`src/rtl/stream_pkg.sv`:
```
// Shared stream-arbitration definitions: mode encodings and a rotating-priority picker
// that other arbiters in this codebase can reuse.
package stream_pkg;

    localparam logic MODE_FIXED = 1'b0;
    localparam logic MODE_RR    = 1'b1;
    localparam int   RR_MAX_CH  = 16;

    // Returns {found, index}: first set bit of valid scanning ptr, ptr+1, ... modulo nch.
    function automatic logic [4:0] rr_pick(input logic [15:0] valid,
                                           input logic [3:0]  ptr,
                                           input int          nch);
        logic [4:0] res;
        int         idx;
        res = '0;
        for (int k = 0; k < RR_MAX_CH; k++) begin
            idx = (int'(ptr) + k) % nch;
            if (k < nch && !res[4] && valid[idx]) begin
                res = {1'b1, idx[3:0]};
            end
        end
        return res;
    endfunction

endpackage

```
`src/rtl/rr_arbiter.sv`:
```
// Round-robin arbiter: owns the rotating priority pointer, which moves past the
// granted channel only when the caller reports that the grant was consumed.
module rr_arbiter
    import stream_pkg::*;
#(
    parameter  int NCH  = 4,
    localparam int SELW = $clog2(NCH)
) (
    input  logic            clk,
    input  logic            rst_n,
    input  logic [NCH-1:0]  req,
    input  logic            advance,
    output logic [NCH-1:0]  grant_onehot,
    output logic [SELW-1:0] grant_idx,
    output logic            found
);

    logic [SELW-1:0] ptr_q, ptr_d;
    logic [15:0]     req_ext;
    logic [3:0]      ptr_ext;
    logic [4:0]      pick;

    always_comb begin
        req_ext            = '0;
        req_ext[NCH-1:0]   = req;
        ptr_ext            = '0;
        ptr_ext[SELW-1:0]  = ptr_q;
        pick               = rr_pick(req_ext, ptr_ext, NCH);
        found              = pick[4];
        grant_idx          = SELW'(pick[3:0]);
    end

    for (genvar gi = 0; gi < NCH; gi++) begin : g_onehot
        assign grant_onehot[gi] = found && (grant_idx == SELW'(gi));
    end

    // Explicit wrap keeps the modulo correct when NCH is not a power of two.
    always_comb begin
        ptr_d = ptr_q;
        if (advance && found) begin
            ptr_d = (grant_idx == SELW'(NCH - 1)) ? '0 : grant_idx + 1'b1;
        end
    end

    always_ff @(posedge clk or negedge rst_n) begin
        if (!rst_n) begin
            ptr_q <= '0;
        end else begin
            ptr_q <= ptr_d;
        end
    end

endmodule

```
`src/rtl/stream_mux_rr.sv`:
```
// N-to-1 stream multiplexer with valid/ready handshake, registered output stage,
// fixed-select or round-robin channel choice, and a source-channel tag per word.
module stream_mux_rr
    import stream_pkg::*;
#(
    parameter  int WIDTH = 16,
    parameter  int NCH   = 4,
    localparam int SELW  = $clog2(NCH)
) (
    input  logic                 clk,
    input  logic                 rst_n,
    input  logic                 mode,
    input  logic [SELW-1:0]      sel,
    input  logic [NCH*WIDTH-1:0] in_data,
    input  logic [NCH-1:0]       in_valid,
    output logic [NCH-1:0]       in_ready,
    output logic [WIDTH-1:0]     out_data,
    output logic [SELW-1:0]      out_chan,
    output logic                 out_valid,
    input  logic                 out_ready
);

    logic             out_valid_q, out_valid_d;
    logic [WIDTH-1:0] out_data_q, out_data_d;
    logic [SELW-1:0]  out_chan_q, out_chan_d;

    logic [NCH-1:0]   rr_onehot;
    logic [SELW-1:0]  rr_idx;
    logic             rr_found;
    logic             fixed_found;
    logic [SELW-1:0]  grant_idx;
    logic             grant_found;
    logic             load_en;
    logic             xfer;

    rr_arbiter #(.NCH(NCH)) u_arb (
        .clk          (clk),
        .rst_n        (rst_n),
        .req          (in_valid),
        .advance      (xfer && (mode == MODE_RR)),
        .grant_onehot (rr_onehot),
        .grant_idx    (rr_idx),
        .found        (rr_found)
    );

    // A select beyond the last channel never matches, so it simply yields no grant.
    always_comb begin
        fixed_found = 1'b0;
        for (int i = 0; i < NCH; i++) begin
            if (sel == SELW'(i) && in_valid[i]) begin
                fixed_found = 1'b1;
            end
        end
        if (mode == MODE_RR) begin
            grant_found = rr_found && (rr_onehot != '0);
            grant_idx   = rr_idx;
        end else begin
            grant_found = fixed_found;
            grant_idx   = sel;
        end
        load_en = !out_valid_q || out_ready;
        xfer    = rst_n && load_en && grant_found;
    end

    for (genvar gi = 0; gi < NCH; gi++) begin : g_ready
        assign in_ready[gi] = xfer && (grant_idx == SELW'(gi));
    end

    always_comb begin
        out_valid_d = out_valid_q;
        out_data_d  = out_data_q;
        out_chan_d  = out_chan_q;
        if (load_en) begin
            out_valid_d = grant_found;
            if (grant_found) begin
                out_data_d = in_data[grant_idx*WIDTH +: WIDTH];
                out_chan_d = grant_idx;
            end
        end
    end

    always_ff @(posedge clk or negedge rst_n) begin
        if (!rst_n) begin
            out_valid_q <= 1'b0;
            out_data_q  <= '0;
            out_chan_q  <= '0;
        end else begin
            out_valid_q <= out_valid_d;
            out_data_q  <= out_data_d;
            out_chan_q  <= out_chan_d;
        end
    end

    assign out_valid = out_valid_q;
    assign out_data  = out_data_q;
    assign out_chan  = out_chan_q;

endmodule

```
`config.mk`:
```
export PLATFORM = asap7
export DESIGN_NAME = stream_mux_rr
export DESIGN_NICKNAME = d
export VERILOG_FILES = /design/src/rtl/stream_pkg.sv /design/src/rtl/rr_arbiter.sv /design/src/rtl/stream_mux_rr.sv
export SDC_FILE = /design/constraint.sdc
export NUM_CORES = 1
export LEC_CHECK = 0
export ABC_AREA = 1
export BUFFER_PORTS_ARGS = -buffer_cell BUFx2_ASAP7_75t_R
export CORE_MARGIN = 0.5
export CORE_UTILIZATION = 54
export CORNER = TC
export CTS_BUF_LIST = BUFx2_ASAP7_75t_R
export CTS_CLUSTER_SIZE = 30
export DETAILED_ROUTE_END_ITERATION = 6
export GPL_TIMING_DRIVEN = 0
export PLACE_DENSITY_LB_ADDON = 0.2
export SYNTH_ARGS = -nofsm -noshare
export SYNTH_HDL_FRONTEND = slang
export SYNTH_SLANG_ARGS = --single-unit
```
`constraint.sdc`:
```
# times in ps, capacitances in fF
create_clock -name clk -period 450 [get_ports clk]
set_input_delay 0 -clock clk [delete_from_list [all_inputs] [get_ports clk]]
set_output_delay 0 -clock clk [all_outputs]
set_load 0.5 [all_outputs]
```
After elaboration in Yosys (flattened, before gate mapping) --
Cells that the tools add are included.
Cells by class: $add $sub $neg 4, magnitude comparators 4, equality and inequality tests 9, shift operators 1, muxes and demuxes 22, bitwise operators 3, reductions and logical operators 33
Operators by type and width (number):
- indexed part select 64 x 7 -> 16 bit | 1
- logical AND 1 bit | 20
- two-way mux 5 bit | 4
- < comparator 3 x 6 -> 1 bit (second input constant) | 3
- == test 2 bit (second input constant) | 6
- two-way mux 1 bit | 12
- binary-select mux 1 bit (select 3 bit) | 3
- == test 2 x 1 -> 1 bit (second input constant) | 3
- logical NOT 2 bit | 3
- OR reduction 2 bit | 3
- < comparator 2 x 5 -> 1 bit (second input constant) | 1
- adder 2 x 1 -> 2 bit (second input constant) | 2
- adder 2 bit (second input constant) | 2
- logical NOT 1 bit | 4
- two-way mux 2 bit | 2
- nonzero test 4 bit | 1
- AND 1 bit (first input constant) | 3
- binary-select mux 1 bit (select 2 bit) | 1
- AND reduction 2 bit | 1
- logical OR 1 bit | 1
Storage, ports and cells: flip-flop bits (word level) 21

Longest topological paths before layout --
Gate-level depths: netlist of the first run.
word-level depth 22, mapped depth 15, gate-level depth less buffers 13

Hierarchy --
Synthesis of the first run repeated with hierarchy kept, for this count alone.
Unflattened totals: cell total of the unflattened synthesis 408, area, all modules 45.256 sq um
By module, submodules not included:
- stream_mux_rr | times used 1, cells each 330, area an instance 36.625 sq um, seq. area each 7.203 sq um
- rr_arbiter | times used 1, cells each 78, area an instance 8.631 sq um, seq. area each 0.758 sq um

Worst setup path after synthesis of the first run --
No wires, ideal clock.
kind register -> register, start point reg u_arb.ptr_q[0], end point reg out_data_q[9], in the netlist out_data[9], data arrival time 324.7 ps, path slack 100.5 ps, cell stages (with the launch flop) 15, path buffers 3, path through DFFASRHQNx1 -> BUFx12f -> BUFx12f -> NAND2x2 -> NAND2x1 -> NAND2x2 -> NOR2x2 -> AOI21x1 -> NAND2x1 -> AOI21x1 -> BUFx6f -> OAI21x1 -> AOI21x1 -> NOR2x1 -> AOI21x1
On the way: longest elaborated chain between the ends 20, elaborated cells between the ends (all ways) 44
RTL lines:
- from (decl) | line rr_arbiter.sv:18 | logic [SELW-1:0] ptr_q, ptr_d;
- from (signal assigned) | line rr_arbiter.sv:49 | ptr_q <= ptr_d;
- adder 2 x 1 -> 2 bit | line stream_pkg.sv:17 | idx = (int'(ptr) + k) % nch;
- OR reduction 2 bit (no line)
- AND 1 bit (no line)
- binary-select mux 1 bit (select 3 bit) | line stream_pkg.sv:18 | if (k < nch && !res[4] && valid[idx]) begin
- two-way mux 1 bit (implied by the code) (2 in a row) | line stream_pkg.sv:18
- logical AND 1 bit | line stream_pkg.sv:18
- two-way mux 5 bit | line stream_pkg.sv:18
- logical NOT 1 bit | line stream_pkg.sv:18
- logical AND 1 bit | line stream_pkg.sv:18
- two-way mux 5 bit | line stream_pkg.sv:18
- logical NOT 1 bit | line stream_pkg.sv:18
- logical AND 1 bit | line stream_pkg.sv:18
- two-way mux 5 bit (*) | line stream_pkg.sv:18
- parallel branches: the longest is 6 deep, another holds indexed part select 64 x 7 -> 16 bit
- to (signal assigned) | line stream_mux_rr.sv:89 | out_data_q <= out_data_d;
- to (decl) | line stream_mux_rr.sv:24 | logic [WIDTH-1:0] out_data_q, out_data_d;
Mark *: on every way between the ends. The select of a mux whose other input is x is not followed. A chain may end at the register's enable or synchronous reset.

Worst setup path in the final report of the first run --
start point reg u_arb.ptr_q[0], end point out in_ready[0]
On the way: longest elaborated chain between the ends 21, elaborated cells between the ends (all ways) 45
RTL lines:
- adder 2 x 1 -> 2 bit | line stream_pkg.sv:17
- OR reduction 2 bit (no line)
- AND 1 bit (no line)
- binary-select mux 1 bit (select 3 bit) | line stream_pkg.sv:18
- two-way mux 1 bit (implied by the code) (2 in a row) | line stream_pkg.sv:18
- logical AND 1 bit | line stream_pkg.sv:18
- two-way mux 5 bit | line stream_pkg.sv:18
- logical NOT 1 bit | line stream_pkg.sv:18
- (+4 left out)
- two-way mux 5 bit (*) | line stream_pkg.sv:18
- == test 2 x 1 -> 1 bit (tied with other cells) | line rr_arbiter.sv:34 | assign grant_onehot[gi] = found && (grant_idx == SELW'(gi));
- logical AND 1 bit | line rr_arbiter.sv:34
- nonzero test 4 bit | line stream_mux_rr.sv:55 | grant_found = rr_found && (rr_onehot != '0);
- logical AND 1 bit | line stream_mux_rr.sv:55
- two-way mux 1 bit | line stream_mux_rr.sv:54 | if (mode == MODE_RR) begin
- logical AND 1 bit | line stream_mux_rr.sv:62 | xfer = rst_n && load_en && grant_found;
- logical AND 1 bit (*) | line stream_mux_rr.sv:66 | assign in_ready[gi] = xfer && (grant_idx == SELW'(gi));
- to (decl) | line stream_mux_rr.sv:16 | output logic [NCH-1:0] in_ready,
Mark *: on every way between the ends. The rest lies on a longest branch, timed or not. The select of a mux whose other input is x is not followed.

==> flow_summary.ini, run 1 <==
[clock_network]
clkTransAtPathRegs_ps = 37
cts-buffers-inserted = 3
clock_latency_ps = 48
clockBufferDepth = 2
root_buffer = BUFx2
h-tree-depth = 1
cts_tree = built
cts.sinks = 21

[worst_setup_path]
critPathCaptureType = output port
cp_data_required_time_ps = 450
criticalPathCategory = flop to output port
start_kind = flop
crit_fanout = 10
reg2regPathDepth = 18
worst_ep_arrival_time_ps = 430

[synth]
ys_types = 30
ys_ff_latch = 21
yosysSeqAreaShare_pct = 21.5
synthArstFlopShare_pct = 100
syn_inst = 311
synth_ff_type = DFFASRHQNx1
syn-cell-area_um2 = 37.0
synth_area_per_cell_um2 = 0.119
ys_warn_count = 1

[die]
start_util_pct = 55.7
rows = 30
die_area_um2 = 86.2
die_h_um = 9.28
core-area_um2 = 66.5
pin_count = 97
die_x_um = 9.28

[drt]
ant_nets = 0
viasPerCell = 6.02
vias = 3409
wl_m3_um = 427
drt_iter0_drc = 51
drt_pass1_iterations = 3
wl_per_cell_um = 1.48
wl_m2_um = 303
wl_m4_um = 74
routed_wirelength_um = 839
drc = 0

[pwr]
power_leakage_nw = 39.3
peakVddDrop_v = 0.00383
power.density_nw_per_um2 = 12400

[place]
gp_congestion = 0.524
port_buffers = 95
dp_hpwl_um = 628

[timing]
tns_ps = 0
min_period_ps = 430
hold_viol = 0
finClkSkew_ps = 3.79
fmax_mhz = 2330
setup_viol = 0
timing.hold.ws_ps = 0.0512
max_slew_margin_pct = 61.7
drv_slew = 0
worst_slew_pin_slew_ps = 123
post-route-period-util_pct = 95.5
rsz0062_at_grt = false

[worst_hold_path]
min_path_type = input port to flop
min_path_cells = 6

[global_route]
grt_overflow_total = 0
grt_pass1_wl_um = 1420
grt.total_usage_pct = 12.4
grt_start_max_net_pins = 22
grt_pass1_vias = 3380

[job]
drv_cap = 0

[finish]
antennaDiodeCount = 0
drive_gt1_share_pct = 46.0
n_fill_cell = 345
fin_nets = 581
area_growth_pct = 41.9

[run_status]
outcome = complete, no violations
-- critical path, stage by stage (launching register included) --
cell,delay [ps]
DFFASRHQNx1,74
BUFx12f,28
XOR2x2,39
OAI21x1,14
NAND2x1,21
OAI21x1,17
NAND2x1,22
AOI21x1,14
BUFx6f,26
NOR2x2,35
INVx4,15
NOR2x2,20
AND3x2,32
BUFx2,18
-- sequential cells by signal (all words and copies together) (netlist names) --
name	cells
out_chan	2
out_data	16
out_valid	1
u_arb.ptr_q	2
-- synth_stat cells (all sizes together) (2+ instances only) --
cell	count	share of area (%)
NOR3	4	1.7
INV	42	5.4
AND3	2	0.51
AOI21	52	16
DFFASRHQN	21	21
AND2	21	5.1
NAND2	24	6.5
BUF	18	6.3
AO21	8	1.9
AND4	3	0.83
NOR2	45	12
OAI21	64	20
-- timing repair --
action	in CTS	in global routing
endpoints found under the setup margin	0	2
endpoints found under the hold margin	38	0
resized for setup	0	0
setup buffers	0	6
hold buffers	70	0
-- path summary, 6_finish.rpt --
kind                       slack [ps]                       start                      end
setup / recovery                   20  u_arb.ptr_q[0]$_DFFE_PN0P_              in_ready[0]
hold / removal                   0.05                 in_data[38]  out_data[6]$_DFFE_PN0P_
setup reg to reg                   21  u_arb.ptr_q[0]$_DFFE_PN0P_  out_data[7]$_DFFE_PN0P_
hold reg to reg                    68     out_chan[1]$_DFFE_PN0P_  out_chan[1]$_DFFE_PN0P_
max in group asynchronous         417                       rst_n  out_chan[1]$_DFFE_PN0P_
min in group asynchronous           2                       rst_n  out_data[5]$_DFFE_PN0P_
-- cell type report --
class	instances	area, um^2	area share [%]
Tap cell	60	1.75	3.33
Tie cell	21	0.919	1.75
Timing Repair Buffer	171	12.6	24.0
Buffer	18	2.32	4.41
Multi-Input combinational cell	229	24.7	47.1
Sequential cell	21	7.96	15.1
Clock buffer	4	0.292	0.555
Inverter	42	1.98	3.77
-- through the flow --
stage / util, % / power (mW) / worst slack [ps] / cells / area [um^2]
after floorplan: - / 0.475 / 101 / 331 / 37.9
after global placement: 70.1 / 0.546 / 73.2 / 486 / 46.6
after detailed placement: 70.1 / 0.550 / 70.2 / 486 / 46.6
after CTS: 78.2 / 0.631 / 22.0 / 560 / 52.0
after global routing: 79.1 / 0.674 / 2.70 / 566 / 52.6
final: 79.1 / 0.649 / 20.3 / 566 / 52.6
-- cells by family (layout without fill, tap and decap cells) --
kind of cell / after synthesis / in the layout / synth area share, %
xor gates and xnor gates: 2 / 2 / 0.866
DFF: 21 / 21 / 21.5
other: 1 / 21 / 0.118
and+or+nand+nor: 101 / 101 / 26.9
buffers and inverters: 60 / 235 / 11.6
AOI/OAI and AO/OA: 126 / 126 / 39.0
-- cell usage in the layout, fill, tap and decap left out, drive strengths merged --
cell type / n
AO21: 8
DFFASRHQN: 21
AND3: 2
AND2: 21
AO22: 1
NOR2: 45
AOI21: 52
NOR3: 4
OA21: 1
INV: 42
TIEHI: 21
OR2: 1
OAI21: 64
XNOR2: 1
AND4: 3
NAND2: 24
XOR2: 1
NAND3: 1
BUF: 193
-- report_power, final --
| part | total, mW | switching [mW] | internal (mW) |
|---|---|---|---|
| combinational | 0.510 | 0.273 | 0.237 |
| clock | 0.0264 | 0.0173 | 0.00910 |
| sequential | 0.113 | 0.0167 | 0.0961 |
-- per-layer routing --
metal | track usage, % | share of wire (%) | vias up
M3 | 26.1 | 51 | 200
M1 | - | - | 1380
M7 | 0 | 0 | -
M4 | 2.04 | 8.8 | 60
M2 | 28.8 | 36 | 1769
M5 | 3.01 | 3.9 | 0
M6 | 0 | 0 | 0
Power figures use the tool's default switching activity.
==> inputs of run 2 (changes only) <==
Settings changed: CORE_MARGIN 0.5 to default.
==> run 2 against run 1 <==
Compared with the run above:
- combinational power is 2% higher
- core utilization is 1.1 points higher
- setup slack worse by 3.5 ps
- final cell count is 1.8% higher
- register-to-register slack worse by 4 ps
- hold slack better by 0.79 ps
- critical path depth is 5 higher
- clock skew is 1.7 ps lower
- via count is 2.6% higher
- global-route usage is 1.0 points lower
- total power is 1.4% higher
- largest cell class unchanged
==> flow_summary.ini, run 2 (synthesized netlist as in run 1, its figures left out) <==
[pwr]
sw_frac_of_total_pct = 47.5
p_sw_mw = 0.313
power.density_nw_per_um2 = 12400
comb_power_share_pct = 78.8
peakVddDrop_v = 0.00412
clkPwrFrac_pct = 4.1
intPower_mw = 0.346
total_power_mw = 0.659
seqPwrFrac_pct = 17.1
power_leakage_nw = 40.1

[clock_network]
clock_latency_ps = 48
cts.sinks = 21
cts_resized = 0
root_buffer = BUFx2
cts-buffers-inserted = 3
cts_tree = built
h-tree-depth = 1
clkTransAtPathRegs_ps = 40
clockBufferDepth = 2

[place]
placed_area_um2 = 46.6
pre_cts_ws_ps = 66.5
gp_congestion = 0.534
dp_cells = 486
port_buffers = 95
dp_hpwl_um = 708

[worst_setup_path]
worst_ep_arrival_time_ps = 469
start_kind = flop
crit_path_end = out_data[1]$_DFFE_PN0P_
reg2reg_from = u_arb.ptr_q[0]$_DFFE_PN0P_
crit_fanout = 10
reg2regPathDepth = 18
r2r_setup_slack_ps = 17
cp_data_required_time_ps = 486
critPathCaptureType = flop
critPathLaunch = u_arb.ptr_q[0]$_DFFE_PN0P_
criticalPathCategory = flop to flop
r2r_end = out_data[1]$_DFFE_PN0P_

[timing]
rsz0062_at_grt = false
max_slew_margin_pct = 61.6
timing.hold.ws_ps = 0.838
drv_slew = 0
finClkSkew_ps = 2.04
timing.final.ws_setup_ps = 16.8
post-route-period-util_pct = 96.3
hold_viol = 0
fmax_mhz = 2310
tns_ps = 0
setup_viol = 0
worst_slew_pin_slew_ps = 123
min_period_ps = 433

[job]
drv_cap = 0

[drt]
ant_nets = 0
drc = 0
routed_wirelength_um = 977
viasPerCell = 6.07
drt_pass1_iterations = 4
drt_iter0_drc = 47
wl_m3_um = 487
wl_per_cell_um = 1.70
wl_m4_um = 93
vias = 3497
wl_m2_um = 332

[global_route]
grt_pass1_wl_um = 1590
grt_overflow_total = 0
grt_pass1_vias = 3568
grt.total_usage_pct = 11.4
grt_start_max_net_pins = 22

[die]
pin_count = 97
die_x_um = 10.3
rows = 30
core-area_um2 = 66.5
die_h_um = 10.3
start_util_pct = 55.7
die_area_um2 = 106

[finish]
area_growth_pct = 43.9
fin_util_pct = 80.2
antennaDiodeCount = 0
final_common_cell = BUFx2
fin_area_um2 = 53.3
fin_nets = 591
largest_reg_flops = 16
final_cell_mix = 183 x BUFx2, 64 x OAI21x1, 52 x AOI21x1, 39 x INVx1, 39 x NOR2x1
n_fill_cell = 348
fin_cells = 576
drive_gt1_share_pct = 47.1

[worst_hold_path]
min_path_type = input port to flop

[run_status]
outcome = complete, no violations
==> run 2: changes by cell type in the layout (fill, tap and decap cells not counted), sizes merged <==
cell  previous run  this run
BUF            193       203
==> run 2: final cells by class <==
class	count	area (um^2)	area share, %
multi-input combinational	229	24.7	46.4
timing repair buffer	181	13.3	25.0
sequential	21	7.96	14.9
buffer	18	2.32	4.35
tie	21	0.919	1.72
clock buffer	4	0.292	0.547
inverter	42	1.98	3.72
tap	60	1.75	3.28
==> run 2: per-layer routing <==
layer,GRT usage [%],part of all wire [%],vias to the layer above
M5,4.83,6.6,0
M4,3.11,9.5,62
M1,-,-,1400
M2,23.7,34,1797
M6,0,0,0
M3,23.8,50,238
M7,0,0,-
==> run 2: what timing repair did <==
action | CTS | global route
endpoints found under the hold margin | 38 | 0
endpoints found under the setup margin | 0 | 6
hold buffers | 80 | 0
setup buffers | 0 | 6
==> run 2: worst min-delay path by stage <==
stage               cells after the start         from                      end  slack [ps]
floorplan                               0        rst_n  out_chan[0]$_DFFE_PN0P_         -21
global placement                        1        rst_n  out_data[5]$_DFFE_PN0P_          20
finish                                  6  in_data[21]  out_data[5]$_DFFE_PN0P_         0.8
global route                            6   in_data[5]  out_data[5]$_DFFE_PN0P_         0.7
CTS                                     6   in_data[5]  out_data[5]$_DFFE_PN0P_        0.05
detailed placement                      1        rst_n  out_data[5]$_DFFE_PN0P_          21
==> run 2: critical path, cell delays in order, from the launching register on <==
cell	delay, ps
DFFASRHQNx1	74
BUFx12f	28
INVx5	13
NAND2x1	11
NAND2x1	17
NOR2x1	22
NOR2x2	19
NAND2x1	12
NAND2x1	17
OAI21x1	16
NAND2x2	22
INVx4	21
BUFx4f	33
AOI21x1	19
BUFx2	22
NOR2x1	10
BUFx2	22
AOI21x1	12
BUFx2	20
==> run 2: power groups by stage <==
stage	sequential, mW	combinational (mW)	clock, mW
4_1_cts	0.113	0.499	0.0269
3_5_place_dp	0.115	0.440	0
5_1_grt	0.114	0.540	0.0278
2_1_floorplan	0.112	0.363	0
6_report	0.113	0.519	0.0270
3_3_place_gp	0.115	0.434	0
==> inputs of run 3 (changes only) <==
Settings changed: ABC_AREA 1 to 0, CORE_UTILIZATION 54 to 53.
==> run 3 against run 2 <==
Compared with the run above:
- die area down 4.6%
- clock skew up 2.1 ps
- sequential cell count unchanged
- design area down 14%
- wire length up 0.61%
- global-route usage up 0.26 points
- critical path depth down 11
- first-iteration DRC count up 47%
- setup slack better by 65 ps
==> flow_summary.ini, run 3 <==
[run_status]
outcome = complete, no violations

[timing]
hold_viol = 0
post-route-period-util_pct = 81.9
drv_slew = 0
rsz0062_at_grt = false
setup_viol = 0
fmax_mhz = 2710
worst_slew_pin_slew_ps = 98.1
min_period_ps = 368
finClkSkew_ps = 4.11
tns_ps = 0
max_slew_margin_pct = 69.3

[die]
die_x_um = 10.0
core-area_um2 = 62.6
die_area_um2 = 101
die_h_um = 10.0
pin_count = 97
start_util_pct = 54.8
rows = 29

[worst_setup_path]
crit_fanout = 10
cp_data_required_time_ps = 450
critPathBufInv = 2
slowest_stage = DFFASRHQNx1
start_kind = flop
critPathCaptureType = output port
critPathLaunch = u_arb.ptr_q[1]$_DFFE_PN0P_
reg2reg_from = u_arb.ptr_q[1]$_DFFE_PN0P_
r2r_end = out_data[10]$_DFFE_PN0P_
r2r_setup_slack_ps = 113
criticalPathCategory = flop to output port
cpMostUsedCell = BUFx2
critPathTopFamily = compound AO/OA/AOI/OAI gates
worst_ep_arrival_time_ps = 368
crit_path_end = in_ready[1]
crit_cells = 7
path_cells = AND2x2, AO21x1, AOI221x1, BUFx2, AO32x1, AND3x1, BUFx2
cpPeakStageDelay_ps = 82
reg2regPathDepth = 7

[synth]
ys_ff_latch = 21
synthArstFlopShare_pct = 100
ys_warn_count = 1
ys_types = 29
yosysSeqAreaShare_pct = 23.2
synth_area_leaders = DFFASRHQNx1 23%, AND4x1 12%, AND3x1 11%
syn-cell-area_um2 = 34.3
yosys-top-cells-count = 45 x AND3x1, 42 x AND4x1, 28 x AND2x2, 28 x BUFx2, 26 x INVx1
synth_ff_type = DFFASRHQNx1
syn_inst = 292
synth_area_per_cell_um2 = 0.117
synth_area_leader_cell = DFFASRHQNx1
synth_top_area_share_pct = 23.2
synth_most_common_cell = AND3x1

[global_route]
grt.total_usage_pct = 11.7
grt_overflow_total = 0
grt_start_max_net_pins = 22
grt_pass1_vias = 3366
grt_pass1_wl_um = 1500

[clock_network]
cts_hold_buf = 21
cts_tree = built
clkTransAtPathRegs_ps = 39
clockBufferDepth = 2
post-cts-setup-buffers = 0
cts_resized = 0
h-tree-depth = 1
root_buffer = BUFx2
cts-buffers-inserted = 3
clock_latency_ps = 48
cts.sinks = 21

[place]
dp_hpwl_um = 755
gp_congestion = 0.536
port_buffers = 96
dp_cells = 466

[drt]
wl_m2_um = 313
wl_m4_um = 120
routed_wirelength_um = 983
drt_pass1_iterations = 4
viasPerCell = 7.13
vias = 3500
wl_m3_um = 475
drt_iter0_drc = 69
drc = 0
wl_per_cell_um = 2.00
ant_nets = 0

[finish]
antennaDiodeCount = 0
area_growth_pct = 33.2
final_common_cell = BUFx2
final_cell_mix = 149 x BUFx2, 45 x AND3x1, 42 x AND4x1, 28 x AND2x2, 26 x INVx1
drive_gt1_share_pct = 48.7
fin_cells = 491
fin_nets = 508
largest_reg_flops = 16

[pwr]
peakVddDrop_v = 0.00187
power.density_nw_per_um2 = 6490
power_leakage_nw = 33.9

[worst_hold_path]
min_path_type = input port to flop

[job]
drv_cap = 0
run 3: cell count changes after synthesis, moves of 8 or more:
| cell | change |
|---|---|
| BUFx2 | +24 |
| AND2x2 | +8 |
| OR3x1 | +13 |
| OAI21x1 | -63 |
| AOI21x1 | -47 |
| INVx1 | -13 |
| OR4x1 | +13 |
| AND4x1 | +39 |
| AO33x2 | +8 |
| AND3x1 | +44 |
| NOR2x1 | -36 |
| OA31x2 | +13 |
run 3: worst min path at each step:
stage	startpoint	to	depth (start not counted)
after floorplan	rst_n	out_chan[0]$_DFFE_PN0P_	0
final	mode	u_arb.ptr_q[1]$_DFFE_PN0P_	4
after detailed placement	out_ready	out_valid$_DFFE_PN0P_	2
after global placement	out_ready	out_valid$_DFFE_PN0P_	2
after global routing	in_data[19]	out_data[3]$_DFFE_PN0P_	4
after CTS	mode	u_arb.ptr_q[0]$_DFFE_PN0P_	4
run 3: routing by layer:
metal	global-route usage [%]	up-vias	share of wire, %
M1	-	1362	-
M7	0	-	0
M3	24.5	278	48
M4	2.69	73	12
M6	0	0	0
M5	5.36	0	7.4
M2	24.0	1787	32
run 3: report_power, final:
| group | total, mW | internal [mW] | switching (mW) |
|---|---|---|---|
| Sequential | 0.0867 | 0.0742 | 0.0125 |
| Clock | 0.0270 | 0.00911 | 0.0179 |
| Combinational | 0.183 | 0.0926 | 0.0902 |
run 3: cell families (layout without fill, tap and decap cells):
kind of cell | count (synthesis) | in the layout | share of synthesized area [%]
AND/OR/NAND/NOR | 165 | 165 | 44.8
buffers and inverters | 57 | 178 | 10.2
AO/OA/AOI/OAI | 47 | 47 | 21.2
flip-flops | 21 | 21 | 23.2
other | 1 | 21 | 0.127
XOR/XNOR | 1 | 1 | 0.467
run 3: area by class of cell:
type / count / area, um^2
Multi-Input combinational cell: 213 / 22.8
Fill cell: 385 / 16.9
Timing Repair Buffer: 117 / 8.53
Sequential cell: 21 / 7.96
Buffer: 31 / 2.36
Tap cell: 58 / 1.69
Inverter: 26 / 1.14
Tie cell: 21 / 0.919
Clock buffer: 4 / 0.292
run 3: tightest hold or removal path, delay by kind of cell:
kind | cells | cell delay (ps)
and+or+nand+nor | 1 | 23
AOI/OAI and AO/OA | 1 | 11
buffers and inverters | 2 | 37
run 3: through the flow:
step / cell area, um^2 / hold WS, ps / utilization, % / setup slack, ps / total power, mW
6_report: 45.7 / 2.01 / 73.0 / 81.5 / 0.297
3_5_place_dp: 43.9 / 16.4 / 70.1 / 125 / 0.267
2_1_floorplan: 35.2 / -21.2 / - / 150 / 0.219
5_1_grt: 45.7 / 1.05 / 73.0 / 70.0 / 0.307
3_3_place_gp: 43.9 / 15.6 / 70.1 / 128 / 0.265
4_1_cts: 45.7 / 1.12 / 73.0 / 83.7 / 0.296
